**src/rtl/mem_stage_lsu.sv**
```systemverilog
// Memory-stage load/store unit: drives a req/ack data bus, stalls upstream while busy, registers writeback.
// Optional MEM_TIMEOUT_EN: aborts a transaction after 255 unacknowledged wait cycles and raises timeoutW_o.
module mem_stage_lsu #(
  parameter int DATA_WIDTH             = 32,
  parameter int REGISTER_ADDRESS_WIDTH = 5
) (
  input  logic                              clk,
  input  logic                              rst,
  input  logic                              validM_i,
  input  logic [DATA_WIDTH-1:0]             ALUResultM_i,
  input  logic [DATA_WIDTH-1:0]             RD2M_i,
  input  logic                              ResultSrcM_i,
  input  logic                              MemWriteM_i,
  input  logic                              regWriteM_i,
  input  logic [REGISTER_ADDRESS_WIDTH-1:0] AD3M_i,
  output logic                              stallM_o,
  output logic                              mem_req_o,
  output logic                              mem_we_o,
  output logic [DATA_WIDTH-1:0]             mem_addr_o,
  output logic [DATA_WIDTH-1:0]             mem_wdata_o,
  input  logic [DATA_WIDTH-1:0]             mem_rdata_i,
  input  logic                              mem_ack_i,
  output logic [DATA_WIDTH-1:0]             ResultW_o,
  output logic                              regWriteW_o,
  output logic [REGISTER_ADDRESS_WIDTH-1:0] AD3W_o,
`ifdef MEM_TIMEOUT_EN
  output logic                              timeoutW_o,
`endif
  output logic                              misalignW_o
);

  typedef enum logic {IDLE, BUSY} state_t;

  state_t                              r_state, w_next;
  logic                                r_req, r_we, r_rw, r_misal;
  logic [DATA_WIDTH-1:0]               r_addr, r_wdata, r_result;
  logic [REGISTER_ADDRESS_WIDTH-1:0]   r_ad3;
  logic                                w_memop, w_aligned, w_issue, w_abort;

  assign w_memop   = validM_i & (ResultSrcM_i | MemWriteM_i);
  assign w_aligned = (ALUResultM_i[1:0] == 2'b00);
  assign w_issue   = w_memop & w_aligned;

`ifdef MEM_TIMEOUT_EN
  logic [7:0] r_cnt;
  logic       r_timeout;
  assign w_abort    = (r_state == BUSY) & ~mem_ack_i & (r_cnt == 8'hFF);
  assign timeoutW_o = r_timeout;

  always_ff @(posedge clk) begin
    if (rst) begin
      r_cnt     <= '0;
      r_timeout <= 1'b0;
    end else begin
      if (r_state == IDLE) r_cnt <= '0;
      else if (!mem_ack_i) r_cnt <= r_cnt + 8'd1;
      if (w_abort) r_timeout <= 1'b1;
    end
  end
`else
  assign w_abort = 1'b0;
`endif

  always_ff @(posedge clk) begin
    if (rst) r_state <= IDLE;
    else     r_state <= w_next;
  end

  always_comb begin
    w_next = r_state;
    case (r_state)
      IDLE:    if (w_issue) w_next = BUSY;
      BUSY:    if (mem_ack_i || w_abort) w_next = IDLE;
      default: w_next = IDLE;
    endcase
  end

  always_comb begin
    stallM_o = 1'b0;
    case (r_state)
      IDLE:    stallM_o = w_issue;
      BUSY:    stallM_o = ~mem_ack_i & ~w_abort;
      default: stallM_o = 1'b0;
    endcase
  end

  // Bus and writeback registers; every stalled cycle retires a bubble so a load writes exactly once.
  always_ff @(posedge clk) begin
    if (rst) begin
      r_req <= 1'b0; r_we <= 1'b0; r_addr <= '0; r_wdata <= '0;
      r_result <= '0; r_rw <= 1'b0; r_ad3 <= '0; r_misal <= 1'b0;
    end else begin
      case (r_state)
        IDLE: begin
          if (!w_memop) begin
            r_result <= ALUResultM_i;
            r_rw     <= validM_i & regWriteM_i;
            r_ad3    <= AD3M_i;
          end else if (w_aligned) begin
            r_req   <= 1'b1;
            r_we    <= MemWriteM_i;
            r_addr  <= {ALUResultM_i[DATA_WIDTH-1:2], 2'b00};
            r_wdata <= RD2M_i;
            r_rw    <= 1'b0;
          end else begin
            r_misal <= 1'b1;
            r_rw    <= 1'b0;
          end
        end
        BUSY: begin
          if (mem_ack_i) begin
            r_req    <= 1'b0;
            r_result <= ResultSrcM_i ? mem_rdata_i : ALUResultM_i;
            r_rw     <= regWriteM_i;
            r_ad3    <= AD3M_i;
          end else if (w_abort) begin
            r_req <= 1'b0;
            r_rw  <= 1'b0;
          end else begin
            r_rw <= 1'b0;
          end
        end
        default: r_rw <= 1'b0;
      endcase
    end
  end

  assign mem_req_o   = r_req;
  assign mem_we_o    = r_we;
  assign mem_addr_o  = r_addr;
  assign mem_wdata_o = r_wdata;
  assign ResultW_o   = r_result;
  assign regWriteW_o = r_rw;
  assign AD3W_o      = r_ad3;
  assign misalignW_o = r_misal;

endmodule

```
**config.mk**
```make
export PLATFORM = asap7
export DESIGN_NAME = mem_stage_lsu
export DESIGN_NICKNAME = d
export VERILOG_FILES = /design/src/rtl/mem_stage_lsu.sv
export SDC_FILE = /design/constraint.sdc
export NUM_CORES = 1
export LEC_CHECK = 0
export BUFFER_PORTS_ARGS = -buffer_cell BUFx4_ASAP7_75t_R
export CELL_PAD_IN_SITES_DETAIL_PLACEMENT = 1
export CELL_PAD_IN_SITES_GLOBAL_PLACEMENT = 1
export CORE_AREA = 2 2 15.4 15.6
export CORNER = TC
export DETAILED_ROUTE_END_ITERATION = 10
export DIE_AREA = 0 0 17.4 17.6
export PLACE_DENSITY = 0.88
export SLEW_MARGIN = 10
export SYNTH_ARGS = -nofsm -noshare
export SYNTH_HDL_FRONTEND = slang
export SYNTH_SLANG_ARGS = --single-unit
```
**constraint.sdc**
```tcl
# times in ps, capacitances in fF
create_clock -name clk -period 445 [get_ports clk]
set_input_delay 89 -clock clk [delete_from_list [all_inputs] [get_ports clk]]
set_output_delay 89 -clock clk [all_outputs]
set_load 0.5 [all_outputs]
```
**asap7_excerpts/config.mk**
```make
# Some lines of asap7/config.mk
# A value set with ?= is a default, which the design's own settings replace.
export DONT_USE_CELLS          = *x1p*_ASAP7* *xp*_ASAP7*
export DONT_USE_CELLS          += SDF* ICG*
export MIN_ROUTING_LAYER       ?= M2
export MIN_CLK_ROUTING_LAYER   ?= M4
export MAX_ROUTING_LAYER       ?= M7
```
**asap7_excerpts/tech.lef**
```lef
# Some lines of asap7/lef/asap7_tech_1x_201209.lef
LAYER M1
  TYPE ROUTING ;
  DIRECTION VERTICAL ;
  PITCH 0.036 ;
  WIDTH 0.018 ;
END M1
LAYER M2
  TYPE ROUTING ;
  DIRECTION HORIZONTAL ;
  WIDTH 0.018 ;
  PITCH 0.045 0.036 ;
END M2
LAYER M3
  TYPE ROUTING ;
  DIRECTION VERTICAL ;
  PITCH 0.036 ;
  WIDTH 0.018 ;
END M3
LAYER M4
  TYPE ROUTING ;
  DIRECTION HORIZONTAL ;
  PITCH 0.048 ;
  WIDTH 0.024 ;
END M4
LAYER M5
  TYPE ROUTING ;
  DIRECTION VERTICAL ;
  PITCH 0.048 ;
  WIDTH 0.024 ;
END M5
LAYER M6
  TYPE ROUTING ;
  DIRECTION HORIZONTAL ;
  PITCH 0.064 ;
  WIDTH 0.032 ;
END M6
LAYER M7
  TYPE ROUTING ;
  DIRECTION VERTICAL ;
  PITCH 0.064 ;
  WIDTH 0.032 ;
  TYPE ROUTING ;
  DIRECTION VERTICAL ;
END M7
# Some lines of asap7/lef/asap7sc7p5t_28_R_1x_220121a.lef
SITE asap7sc7p5t
  CLASS CORE ;
  SIZE 0.054 BY 0.270 ;
END asap7sc7p5t
```
**asap7_excerpts/setRC.tcl**
```tcl
# Some lines of asap7/setRC.tcl
# kohm/um and fF/um, for estimates until the routed wires are extracted.
set_layer_rc -layer M2 -resistance 4.62311E-02 -capacitance 1.84542E-01
set_layer_rc -layer M3 -resistance 3.63251E-02 -capacitance 1.53955E-01
set_layer_rc -layer M4 -resistance 2.03083E-02 -capacitance 1.89434E-01
set_layer_rc -layer M5 -resistance 1.93005E-02 -capacitance 1.71593E-01
set_layer_rc -layer M6 -resistance 1.18619E-02 -capacitance 1.76146E-01
set_layer_rc -layer M7 -resistance 1.25311E-02 -capacitance 1.47030E-01
set_wire_rc -signal -resistance 3.23151E-02 -capacitance 1.73323E-01
set_wire_rc -clock -resistance 5.13971E-02 -capacitance 1.44549E-01
```
**asap7_excerpts/cells.lib**
```liberty
/* Parts of the Liberty data used for synthesis and timing (excerpt, values as in the source). It
   holds, for a selection of cell families, the type with the most instances after synthesis (run
   1). It also covers part of the worst setup path after synthesis (run 1). Some of that path's arcs
   have their delay table, with only the index points near the path's slews and loads. Further
   tables are examples, with their first few index points only. Units and nominal conditions, the
   same in each file, are given once. Everything else is left out. */
/* asap7/lib/NLDM/asap7sc7p5t_AO_RVT_TT_nldm_211120.lib.gz */
library (asap7sc7p5t_AO_RVT_TT_nldm_211120) {
  delay_model : table_lookup;
  capacitive_load_unit (1,ff);
  leakage_power_unit : "1pW";
  time_unit : "1ps";
  voltage_unit : "1V";
  nom_temperature : 25;
  nom_voltage : 0.7;
  operating_conditions (PVT_0P7V_25C) {
    process : 1;
    temperature : 25;
    voltage : 0.7;
  }
  lu_table_template (delay_template_7x7_x1) {
    variable_1 : input_net_transition;
    variable_2 : total_output_net_capacitance;
  }
  cell (AO21x1_ASAP7_75t_R) {
    area : 0.08748;
    leakage_power () {
      value : 121.333;
    }
    pin (Y) {
      direction : output;
      function : "(A1 * A2) + (B)";
      timing () {
        related_pin : "A2";
        timing_sense : positive_unate;
        timing_type : combinational;
        cell_fall (delay_template_7x7_x1) {
          index_1 ("10, 20");
          index_2 ("0.72, 1.44");
          values ( \
            "20.3209, 23.341", \
            "23.3386, 26.3504" \
          );
        }
      }
    }
    pin (A1) {
      direction : input;
      capacitance : 0.556025;
    }
    pin (A2) {
      direction : input;
      capacitance : 0.57002;
    }
    pin (B) {
      direction : input;
      capacitance : 0.570737;
    }
  }
}
/* asap7/lib/NLDM/asap7sc7p5t_INVBUF_RVT_TT_nldm_220122.lib.gz */
library (asap7sc7p5t_INVBUF_RVT_TT_nldm_211120) {
  lu_table_template (delay_template_7x7_x1) {
    variable_1 : input_net_transition;
    variable_2 : total_output_net_capacitance;
  }
  cell (BUFx6f_ASAP7_75t_R) {
    area : 0.1458;
    pin (Y) {
      direction : output;
      function : "A";
      timing () {
        related_pin : "A";
        timing_sense : positive_unate;
        timing_type : combinational;
        cell_fall (delay_template_7x7_x1) {
          index_1 ("5, 10, 20, 40");
          index_2 ("2.88, 5.76, 11.52");
          values ( \
            "15.8558, 18.1043, 21.8641", \
            "17.6858, 19.9362, 23.7036", \
            "21.2604, 23.4789, 27.2467", \
            "27.2737, 29.6023, 33.501" \
          );
        }
      }
    }
    pin (A) {
      direction : input;
      capacitance : 1.20287;
    }
  }
  cell (INVx1_ASAP7_75t_R) {
    area : 0.04374;
    leakage_power () {
      value : 51.1588;
    }
    pin (Y) {
      direction : output;
      function : "!A";
    }
    pin (A) {
      direction : input;
      capacitance : 0.619928;
    }
  }
}
/* asap7/lib/NLDM/asap7sc7p5t_OA_RVT_TT_nldm_211120.lib.gz */
library (asap7sc7p5t_OA_RVT_TT_nldm_211120) {
  lu_table_template (delay_template_7x7_x1) {
    variable_1 : input_net_transition;
    variable_2 : total_output_net_capacitance;
  }
  cell (OA211x2_ASAP7_75t_R) {
    area : 0.11664;
    pin (Y) {
      direction : output;
      function : "(A1 * B * C) + (A2 * B * C)";
      timing () {
        related_pin : "A2";
        timing_sense : positive_unate;
        timing_type : combinational;
        cell_fall (delay_template_7x7_x1) {
          index_1 ("10, 20");
          index_2 ("2.88, 5.76");
          values ( \
            "36.8456, 43.1907", \
            "39.7477, 46.1009" \
          );
        }
      }
    }
    pin (A1) {
      direction : input;
      capacitance : 0.488092;
    }
    pin (A2) {
      direction : input;
      capacitance : 0.516908;
    }
    pin (B) {
      direction : input;
      capacitance : 0.393812;
    }
    pin (C) {
      direction : input;
      capacitance : 0.404454;
    }
  }
}
/* asap7/lib/NLDM/asap7sc7p5t_SEQ_RVT_TT_nldm_220123.lib */
library (asap7sc7p5t_SEQ_RVT_TT_nldm_220123) {
  power_lut_template (passive_power_template_7x1) {
    variable_1 : input_transition_time;
  }
  cell (DFFHQNx1_ASAP7_75t_R) {
    area : 0.2916;
    leakage_power () {
      value : 229.737;
    }
    pin (QN) {
      direction : output;
      function : "IQN";
    }
    pin (CLK) {
      direction : input;
      capacitance : 0.474736;
      internal_power () {
        when : "(!D * !QN)";
        fall_power (passive_power_template_7x1) {
          index_1 ("5, 10, 20");
          values ( \
            "0.573837, 0.570405, 0.564506" \
          );
        }
      }
    }
    pin (D) {
      direction : input;
      capacitance : 0.558822;
    }
    ff (IQN,IQNN) {
      clocked_on : "CLK";
      next_state : "!D";
    }
  }
}
```
# Cells and area after synthesis (run 1), for the excerpt's cell types
[synth_cells_by_type]
columns = ["cell", "count", "total_area_um2"]
rows = [
  ["INVx1", 108, 4.724],
  ["DFFHQNx1", 104, 30.326],
  ["AO21x1", 96, 8.398],
  ["OA211x2", 69, 8.048],
  ["BUFx6f", 7, 1.021],
  ["other types (14)", 123, 12.320],
  ["total", 507, 64.837],
]

# Slew, load and delay along the worst setup path after synthesis (run 1)
# OpenSTA, ideal clock, no wires.
[synth_launch]
kind = "input -> output"
port_arrival_ps = 89.0
[synth_path_arcs]
columns = ["cell", "arc", "edge_in_out", "input_transition_ps", "fanout", "load_fF", "arc_delay_ps"]
rows = [
  ["BUFx6f", "A to Y", "fall to fall", 0.0, 8, 4.73, 15.5],
  ["OA211x2", "A2 to Y", "fall to fall", 10.1, 5, 3.79, 38.9],
  ["BUFx6f", "A to Y", "fall to fall", 23.5, 10, 8.86, 26.6],
  ["AO21x1", "A2 to Y", "fall to fall", 15.0, 2, 1.03, 23.1],
]
[synth_path_end]
t_arrival_ps = 193.0
required_ps = 356.0
slack_ps = 163.0

==> flow_summary.ini, run 1 <==
[cells_and_area]
diodes = 0
drive_above_1_share_pct = 49.1
nFillCells = 1218
fin_cells = 795
final_common_cell = BUFx4
final_cell_mix = BUFx4, INVx1, DFFHQNx1
fin_nets = 803
area_growth_pct = 35.2

[power_and_ir_drop]
power_mw = 0.570
p_per_area_nw_per_um2 = 6500
power.leakage_nw = 88.7
ir_drop_mv = 1.63

[sta]
slew_viol_final = 0
rsz0062_at_grt = false
timing.fmax_ghz = 2.83
worst_slew_margin_rel_pct = 52.5
hold_violations = 0
setup_tns_ps = 0
finalCritPeriodShare_pct = 79.3
tightest_slew_ps = 152
skew_ps = 3.63
fin_crit_ps = 353
setup_viol = 0

[floorplanning]
die_h_um = 17.6
io_pins = 214
die_w_um = 17.4
die-area_um2 = 306
initial_core_util_pct = 36.7
rows = 49
core_area_um2 = 176

[clock_tree]
cts_tree = built
post_cts_resized = 0
cts_max_level = 3
cts_setup_buffers = 0
cts-buffers-inserted = 9
cts_hold_buf = 0
cts_sinks = 104
clock_latency_ps = 65
clkSlewWorstSetupHoldPaths_ps = 28
clockBufferDepth = 2
clock_tree.root_cell = BUFx4

[drt]
drtAntennaViolNets = 0
routed_wl_um = 2130
drcViolationCount = 0
first_pass_iters = 4
drtIter0Drc = 140
via_per_inst = 6.98
wl_per_cell_um = 2.67
num_vias = 5553

[synth]
yosysSeqAreaShare_pct = 46.8
yosysUniqueCellTypes = 19
ys_warn_count = 1
synth.cell_area_um2 = 64.8
synth-compound-area-share_pct = 33.4
synth_comb_area_leader = compound AO/OA/AOI/OAI gates
synth-simple-area-share_pct = 6.30
synthAdderAreaFrac_pct = 0
syn_inst = 507
syn_area_per_cell_um2 = 0.128
synth-xor-area-share_pct = 0
synth_seq_cells = 104

[placement]
routabilityCongestion = 0.562
dp.cells = 782
io_buffers = 211
hpwl_um = 1650

[worst_setup_path]
critical-path-max-stage-delay_ps = 70
cp.required_ps = 356
crit_path_cell_trace = OA211x2, AO21x1, BUFx4
path_class = reg -> out
worstPathMaxFanout = 17
cp_slowest_cell = OA211x2
worstPathArrival_ps = 264
endpoint_kind = output port
startpoint_type = flop

[global_route]
grt_max_degree = 72
grt_pass1_wl_um = 3110
grt_usage_pct = 8.21
grt_pass1_vias = 5450
grt.overflow.total = 0

[job]
max-cap-violations = 0

[worst_hold_path]
hp-class = in -> reg

[run_status]
run_status = finished, final reports clean
-- critical path, delay by kind of cell (launching register included) --
| family | cells | cell delay, ps |
|---|---|---|
| compound gates | 2 | 103 |
| buf+inv | 1 | 28 |
| flops | 1 | 66 |
-- metrics by stage --
| step | hold slack (ps) | worst slack [ps] | util, % | instance area (um2) |
|---|---|---|---|---|
| global placement | 63.5 | 90.6 | 48.9 | 86.2 |
| global route | 35.3 | 79.1 | 49.7 | 87.7 |
| floorplan | 62.7 | 163 | - | 64.9 |
| finish | 42.7 | 91.9 | 49.7 | 87.7 |
| detailed placement | 63.8 | 85.1 | 48.9 | 86.2 |
| CTS | 40.0 | 87.6 | 49.7 | 87.7 |
-- cell usage after synthesis, drive strengths merged --
library cell | number | share of area [%]
AND2 | 2 | 0.27
AND3 | 33 | 4.5
AO21 | 96 | 13
AO22 | 32 | 7.2
AO221 | 1 | 0.22
AO32 | 1 | 0.18
BUF | 46 | 6.2
DFFHQN | 104 | 47
INV | 108 | 7.3
NAND2 | 7 | 0.94
NOR2 | 3 | 0.49
OA21 | 3 | 0.47
OA211 | 69 | 12
OR2 | 1 | 0.13
TIELO | 1 | 0.067
-- layout make-up --
type                            count  area (um2)  area share (%)
Clock buffer                       13        1.43            1.63
Inverter                          108        4.74            5.40
Multi-Input combinational cell    248        25.7            29.4
Sequential cell                   104        30.3            34.6
Tap cell                           98        2.86            3.26
Tie cell                            2      0.0875          0.0998
Timing Repair Buffer              222        22.5            25.7
-- logic make-up (layout without fill, tap and decap cells) --
group,Yosys count,count (layout)
buf+inv,154,343
simple gates,46,46
compound gates,202,202
flops,104,104
other cells,1,2
-- final timing paths --
check | slack [ps] | startpoint | cells after the start | to
hold reg to reg | 64 | ResultW_o[30]$_SDFFE_PP0P_ | 2 | ResultW_o[30]$_SDFFE_PP0P_
setup / recovery | 92 | r_state$_SDFF_PP0_ | 3 | stallM_o
hold / removal | 43 | regWriteM_i | 2 | regWriteW_o$_SDFF_PP0_
setup reg to reg | 121 | r_state$_SDFF_PP0_ | 4 | ResultW_o[0]$_SDFFE_PP0P_
-- metal layers --
| layer | GRT usage (%) | wire, um |
|---|---|---|
| M7 | 0 | 0 |
| M6 | 0 | 0 |
| M5 | 4.53 | 190 |
| M4 | 5.95 | 318 |
| M3 | 15.5 | 926 |
| M2 | 14.7 | 690 |
-- registers in the layout, indices dropped and copies added (netlist names) --
name	cells
AD3W_o	5
ResultW_o	32
mem_addr_o	30
mem_req_o	1
mem_wdata_o	32
mem_we_o	1
misalignW_o	1
r_state	1
regWriteW_o	1
-- where the power goes --
part	leakage, nW	switching, mW	total, mW	internal [mW]
registers	23.3	0.00522	0.301	0.296
logic	63.8	0.0493	0.126	0.0765
clock network	1.72	0.0858	0.142	0.0565
total	88.7	0.140	0.570	0.429
(Power assumes the default switching activity.)
==> run 2, diff against run 1 <==
Settings changed: ABC_AREA from default to 1, CORE_AREA 2 2 15.4 15.6 to 2 2 17.6 17.8, DIE_AREA 0 0 17.4 17.6 to 0 0 19.6 19.8, PLACE_DENSITY 0.88 to 0.83.
Clock period 445 ps to 360 ps, I/O delays scaled along.
==> run 2 against run 1 <==
Effect of this change:
- clock skew grew 0.11 ps
- final cell count increased by 25%
- critical path depth rose by 2
- hold slack worse by 13 ps
- routed wire length grew 13%
- worst setup slack worse by 47 ps
- count of clock-buffer cells in the layout increased by 2
- power increased by 46%
- sequential power is 22% higher
- utilization shrank 2.8 points
- synthesized area increased by 36%
- largest cell class is now multi-input combinational cells
- largest power group unchanged
==> flow_summary.ini, run 2 <==
[floorplanning]
rows = 57
initial_core_util_pct = 36.9
core_area_um2 = 239
io_pins = 214
die_h_um = 19.8
die_w_um = 19.6
die-area_um2 = 388

[worst_setup_path]
critical-path-top-delay-family = simple AND/OR/NAND/NOR gates
cp_slowest_cell = DFFHQNx2
cp.required_ps = 288
path_class = reg -> out
crit_path_cell_trace = NAND2x2, NOR2x1, NAND2x1, NAND2x1, BUFx4
cp_num_buf_inv = 1
worstPathMaxFanout = 4
startpoint_type = flop
endpoint_kind = output port
cpMostUsedCell = NAND2x1
critical-path-max-stage-delay_ps = 74
worstPathArrival_ps = 243

[clock_tree]
clock_latency_ps = 66
clock_tree.root_cell = BUFx4
clkSlewWorstSetupHoldPaths_ps = 32
cts_sinks = 104
cts_max_level = 3
post_cts_resized = 0
clockBufferDepth = 2
cts-buffers-inserted = 9
cts_tree = built

[sta]
setup_tns_ps = 0
slew_viol_final = 0
hold_violations = 0
fin_crit_ps = 315
finalCritPeriodShare_pct = 87.4
worst_slew_margin_rel_pct = 39.3
rsz0062_at_grt = false
setup_viol = 0
timing.fmax_ghz = 3.18
tightest_slew_ps = 194
skew_ps = 3.74

[synth]
synth.cell_area_um2 = 87.9
yosysMostFrequentCell = OAI21x1
ys_top_cells_by_area = DFFHQNx1, OAI21x1, NAND3x1, AOI21x1, NOR2x1
yosysSeqAreaShare_pct = 34.5
syn_inst = 690
netlist_top_cells_count = OAI21x1, INVx1, DFFHQNx1, NOR2x1, AOI21x1
async_flop_share_pct = 0
syn_area_per_cell_um2 = 0.127
yosysTopAreaCellShare_pct = 34.5
synth_seq_cells = 104
ys_warn_count = 1
synth_top_cell_by_area = DFFHQNx1
synth_ff_type = DFFHQNx1
yosysUniqueCellTypes = 20

[global_route]
grt.overflow.total = 0
grt_pass1_wl_um = 3630
grt_max_degree = 67
grt_usage_pct = 7.50
grt_pass1_vias = 6170

[cells_and_area]
post-route-util_pct = 46.8
multi_input_area_um2 = 45.3
final_cell_mix = BUFx4, OAI21x1, INVx1
seqCellArea_um2 = 30.3
area_growth_pct = 27.1
final_common_cell = BUFx4
nFillCells = 1603
fin_nets = 984
drive_above_1_share_pct = 29.3
diodes = 0

[power_and_ir_drop]
p_per_area_nw_per_um2 = 7440
power.leakage_nw = 99.7
ir_drop_mv = 2.48

[drt]
via_per_inst = 6.45
wl_per_cell_um = 2.40
drtAntennaViolNets = 0
drtIter0Drc = 62
num_vias = 6414
routed_wl_um = 2390
drcViolationCount = 0
first_pass_iters = 4

[placement]
routabilityCongestion = 0.526
hpwl_um = 1840
io_buffers = 211

[worst_hold_path]
hp-class = in -> reg

[job]
max-cap-violations = 0

[run_status]
run_status = finished, final reports clean
run 2: cell count changes after synthesis, sizes merged, moves of 3 or more:
cell,change
NAND3,+63
AOI21,+66
AO21,-95
AO22,-32
INV,+33
AND3,-32
OA211,-69
BUF,+12
OA21,-3
OAI21,+165
NOR2,+76
run 2: area by class of cell:
class,instances,area share [%]
multi-input combinational,386,40.6
sequential,104,27.2
tap,114,2.98
timing repair buffer,232,21.3
clock inverter,1,0.0653
clock buffer,15,2.22
inverter,141,5.59
tie,2,0.0783
run 2: layer usage:
| metal | track usage (%) | wire (um) |
|---|---|---|
| M2 | 15.8 | 908 |
| M6 | 0 | 0 |
| M3 | 13.3 | 998 |
| M4 | 4.45 | 295 |
| M7 | 0 | 0 |
| M5 | 3.66 | 188 |
run 2: kinds of logic (layout without fill, tap and decap cells):
kind of cell	Yosys count	count (layout)	synth area share, %
compound gates	233	233	30.9
simple gates	153	153	20.7
flops	104	104	34.5
other cells	1	2	0.0498
buf+inv	199	389	13.9
run 2: worst register-to-register path, stage delays in order, from the launching register on:
cell and delay (ps):
DFFHQNx2 74, BUFx3 28, INVx1 19, NAND2x1 12
BUFx3 55, OAI21x1 37, NOR2x1 15, NOR2x1 14
run 2: path summary, 6_finish.rpt:
| path | start | to | slack, ps | cells after the start |
|---|---|---|---|---|
| max | r_state$_SDFF_PP0_ | stallM_o | 45 | 5 |
| min | AD3M_i[0] | AD3W_o[0]$_SDFFE_PP0P_ | 29 | 3 |
| max reg2reg | r_state$_SDFF_PP0_ | ResultW_o[18]$_SDFFE_PP0P_ | 93 | 7 |
| min reg2reg | misalignW_o$_SDFFE_PP0P_ | misalignW_o$_SDFFE_PP0P_ | 54 | 1 |
run 2: report_power, final:
| group | switching (mW) | total (mW) | internal (mW) |
|---|---|---|---|
| Clock | 0.120 | 0.259 | 0.139 |
| Combinational | 0.117 | 0.205 | 0.0879 |
| Sequential | 0.00498 | 0.367 | 0.362 |
run 2: timing repair:
action	CTS	global route
hold buffers	0	0
setup endpoints to repair	0	1
setup buffers	0	2
run 2: stage by stage:
stage	area [um2]	instances	hold slack (ps)	power, mW	setup slack, ps
after CTS	112	993	26.2	0.841	6.66
after global routing	112	995	24.3	0.858	32.0
after floorplan	87.9	691	52.0	0.514	124
final	112	995	29.3	0.831	45.4
after global placement	109	977	54.1	0.588	83.6
after detailed placement	109	977	54.6	0.590	79.2
==> run 3, diff against run 2 <==
Settings changed: RECOVER_POWER from default to 50.
==> run 3 against run 2 <==
Effect of this change:
- the run now ends with max-capacitance violations unresolved
- critical endpoint is now mem_addr_o[28]$_SDFFE_PP0P_
- final cell count stayed put
- flip-flop and latch count stayed put
- sequential power hardly changed
- critical path type is now reg -> reg
==> flow_summary.ini, run 3 (synthesis gave the netlist of run 2 again) <==
[drt]
drcViolationCount = 0
wl_m2_um = 908
num_vias = 6416
wl_m3_um = 998
drtAntennaViolNets = 0
wl_per_cell_um = 2.40
dr_wl_m4_um = 296
routed_wl_um = 2390
via_per_inst = 6.45
drtIter0Drc = 62
first_pass_iters = 4

[global_route]
grt_max_degree = 67
grt_pass1_wl_um = 3630
grt.overflow.total = 0
grt_pass1_vias = 6170
grt_usage_pct = 7.50

[clock_tree]
clkSlewWorstSetupHoldPaths_ps = 32
clock_latency_ps = 66
cts_sinks = 104
cts_hold_buf = 0
cts_tree = built
post_cts_resized = 0
clockBufferDepth = 2
cts-buffers-inserted = 9
cts_setup_buffers = 0
cts_max_level = 3
clock_tree.root_cell = BUFx4

[sta]
timing.fmax_ghz = 3.07
setup_tns_ps = 0
rsz0062_at_grt = false
fin_crit_ps = 326
hold_violations = 0
finalCritPeriodShare_pct = 90.6
worst_slew_margin_rel_pct = 1.68
slew_viol_final = 0
tightest_slew_ps = 315
skew_ps = 3.74
fin_ws_ps = 34.0
setup_viol = 0

[power_and_ir_drop]
power.leakage_nw = 99.4
p_per_area_nw_per_um2 = 7440
ir_drop_mv = 2.48

[floorplanning]
die-area_um2 = 388
initial_core_util_pct = 36.9
io_pins = 214
core_area_um2 = 239
rows = 57
die_w_um = 19.6
die_h_um = 19.8

[placement]
pre_cts_slack_ps = 79.2
hpwl_um = 1840
io_buffers = 211
routabilityCongestion = 0.526

[worst_setup_path]
cp_slowest_cell = BUFx3
reg2reg_slack_ps = 34
reg2reg_to = mem_addr_o[28]$_SDFFE_PP0P_
path_class = reg -> reg
r2r_cells = 5
crit_path_cell_trace = NAND2x2, NOR2x1, BUFx3, NAND3x1, AOI21x1
startpoint_type = flop
critical-path-max-stage-delay_ps = 119
endpoint_kind = flop
cp.required_ps = 420
worstPathMaxFanout = 65
r2r-start = r_state$_SDFF_PP0_
worstPathArrival_ps = 386

[run_status]
violations = max-capacitance violations
run_status = finished, violations left

[worst_hold_path]
min_path_cells = 3
hp-class = in -> reg
hold_start = AD3M_i[0]
whs_endpoint = AD3W_o[0]$_SDFFE_PP0P_

[cells_and_area]
final_common_cell = BUFx4
fin_nets = 984
multi_input_area_um2 = 45.3
post-route-util_pct = 46.8
diodes = 0
drive_above_1_share_pct = 29.3
final_cell_mix = BUFx4, OAI21x1, INVx1
area_growth_pct = 26.9
nFillCells = 1604
seqCellArea_um2 = 30.3

[job]
max-cap-violations = 1
==> run 3: changes by cell type in the layout (fill, tap and decap cells not counted) <==
cell | before | now
BUFx10 | 4 | 3
BUFx2 | 1 | 2
==> run 3: critical path: cells and delay by family, from the launching register on <==
| family | cells | cell delay (ps) |
|---|---|---|
| AOI/OAI and AO/OA | 1 | 17 |
| and+or+nand+nor | 3 | 93 |
| buffers and inverters | 1 | 119 |
| DFF | 1 | 73 |
==> run 3: metal layers <==
layer  GRT usage, %  vias to the layer above  share of wire [%]
M1                -                     2541                  -
M2             15.8                     3375                 38
M3             13.3                      372                 42
M4             4.45                      128                 12
M5             3.66                        0                7.9
M6                0                        0                  0
M7                0                        -                  0
==> run 3: how the worst max path moves through the flow <==
stage                                   from                          end  slack, ps  cells past startpoint
after floorplan                  MemWriteM_i                     stallM_o        124                      5
after global placement       ALUResultM_i[1]   mem_addr_o[3]$_SDFFE_PP0P_         84                      5
after detailed placement  r_state$_SDFF_PP0_   ResultW_o[19]$_SDFFE_PP0P_         79                      6
after CTS                 r_state$_SDFF_PP0_                     stallM_o          7                      5
after global routing      r_state$_SDFF_PP0_  mem_addr_o[28]$_SDFFE_PP0P_         17                      5
final                     r_state$_SDFF_PP0_  mem_addr_o[28]$_SDFFE_PP0P_         34                      5
==> run 3: report_power, final <==
group	switching (mW)	internal, mW
clock network	0.120	0.139
registers	0.00498	0.362
logic	0.117	0.0878
==> run 3: final cells by class <==
class / instances / share of cell area [%]
clock buffers: 15 / 2.22
clock inverters: 1 / 0.0653
inverters: 141 / 5.59
multi-input cells: 386 / 40.6
flip-flops and latches: 104 / 27.2
well taps: 114 / 2.98
tie cells: 2 / 0.0784
repair buffers: 232 / 21.2
==> run 3: stage by stage <==
stage / area [um2] / power, mW / hold slack [ps] / std cells
2_1_floorplan: 87.9 / 0.514 / 52.0 / 691
3_3_place_gp: 109 / 0.588 / 54.1 / 977
3_5_place_dp: 109 / 0.590 / 54.6 / 977
4_1_cts: 112 / 0.841 / 26.2 / 993
5_1_grt: 112 / 0.858 / 24.3 / 995
6_report: 112 / 0.831 / 29.3 / 995
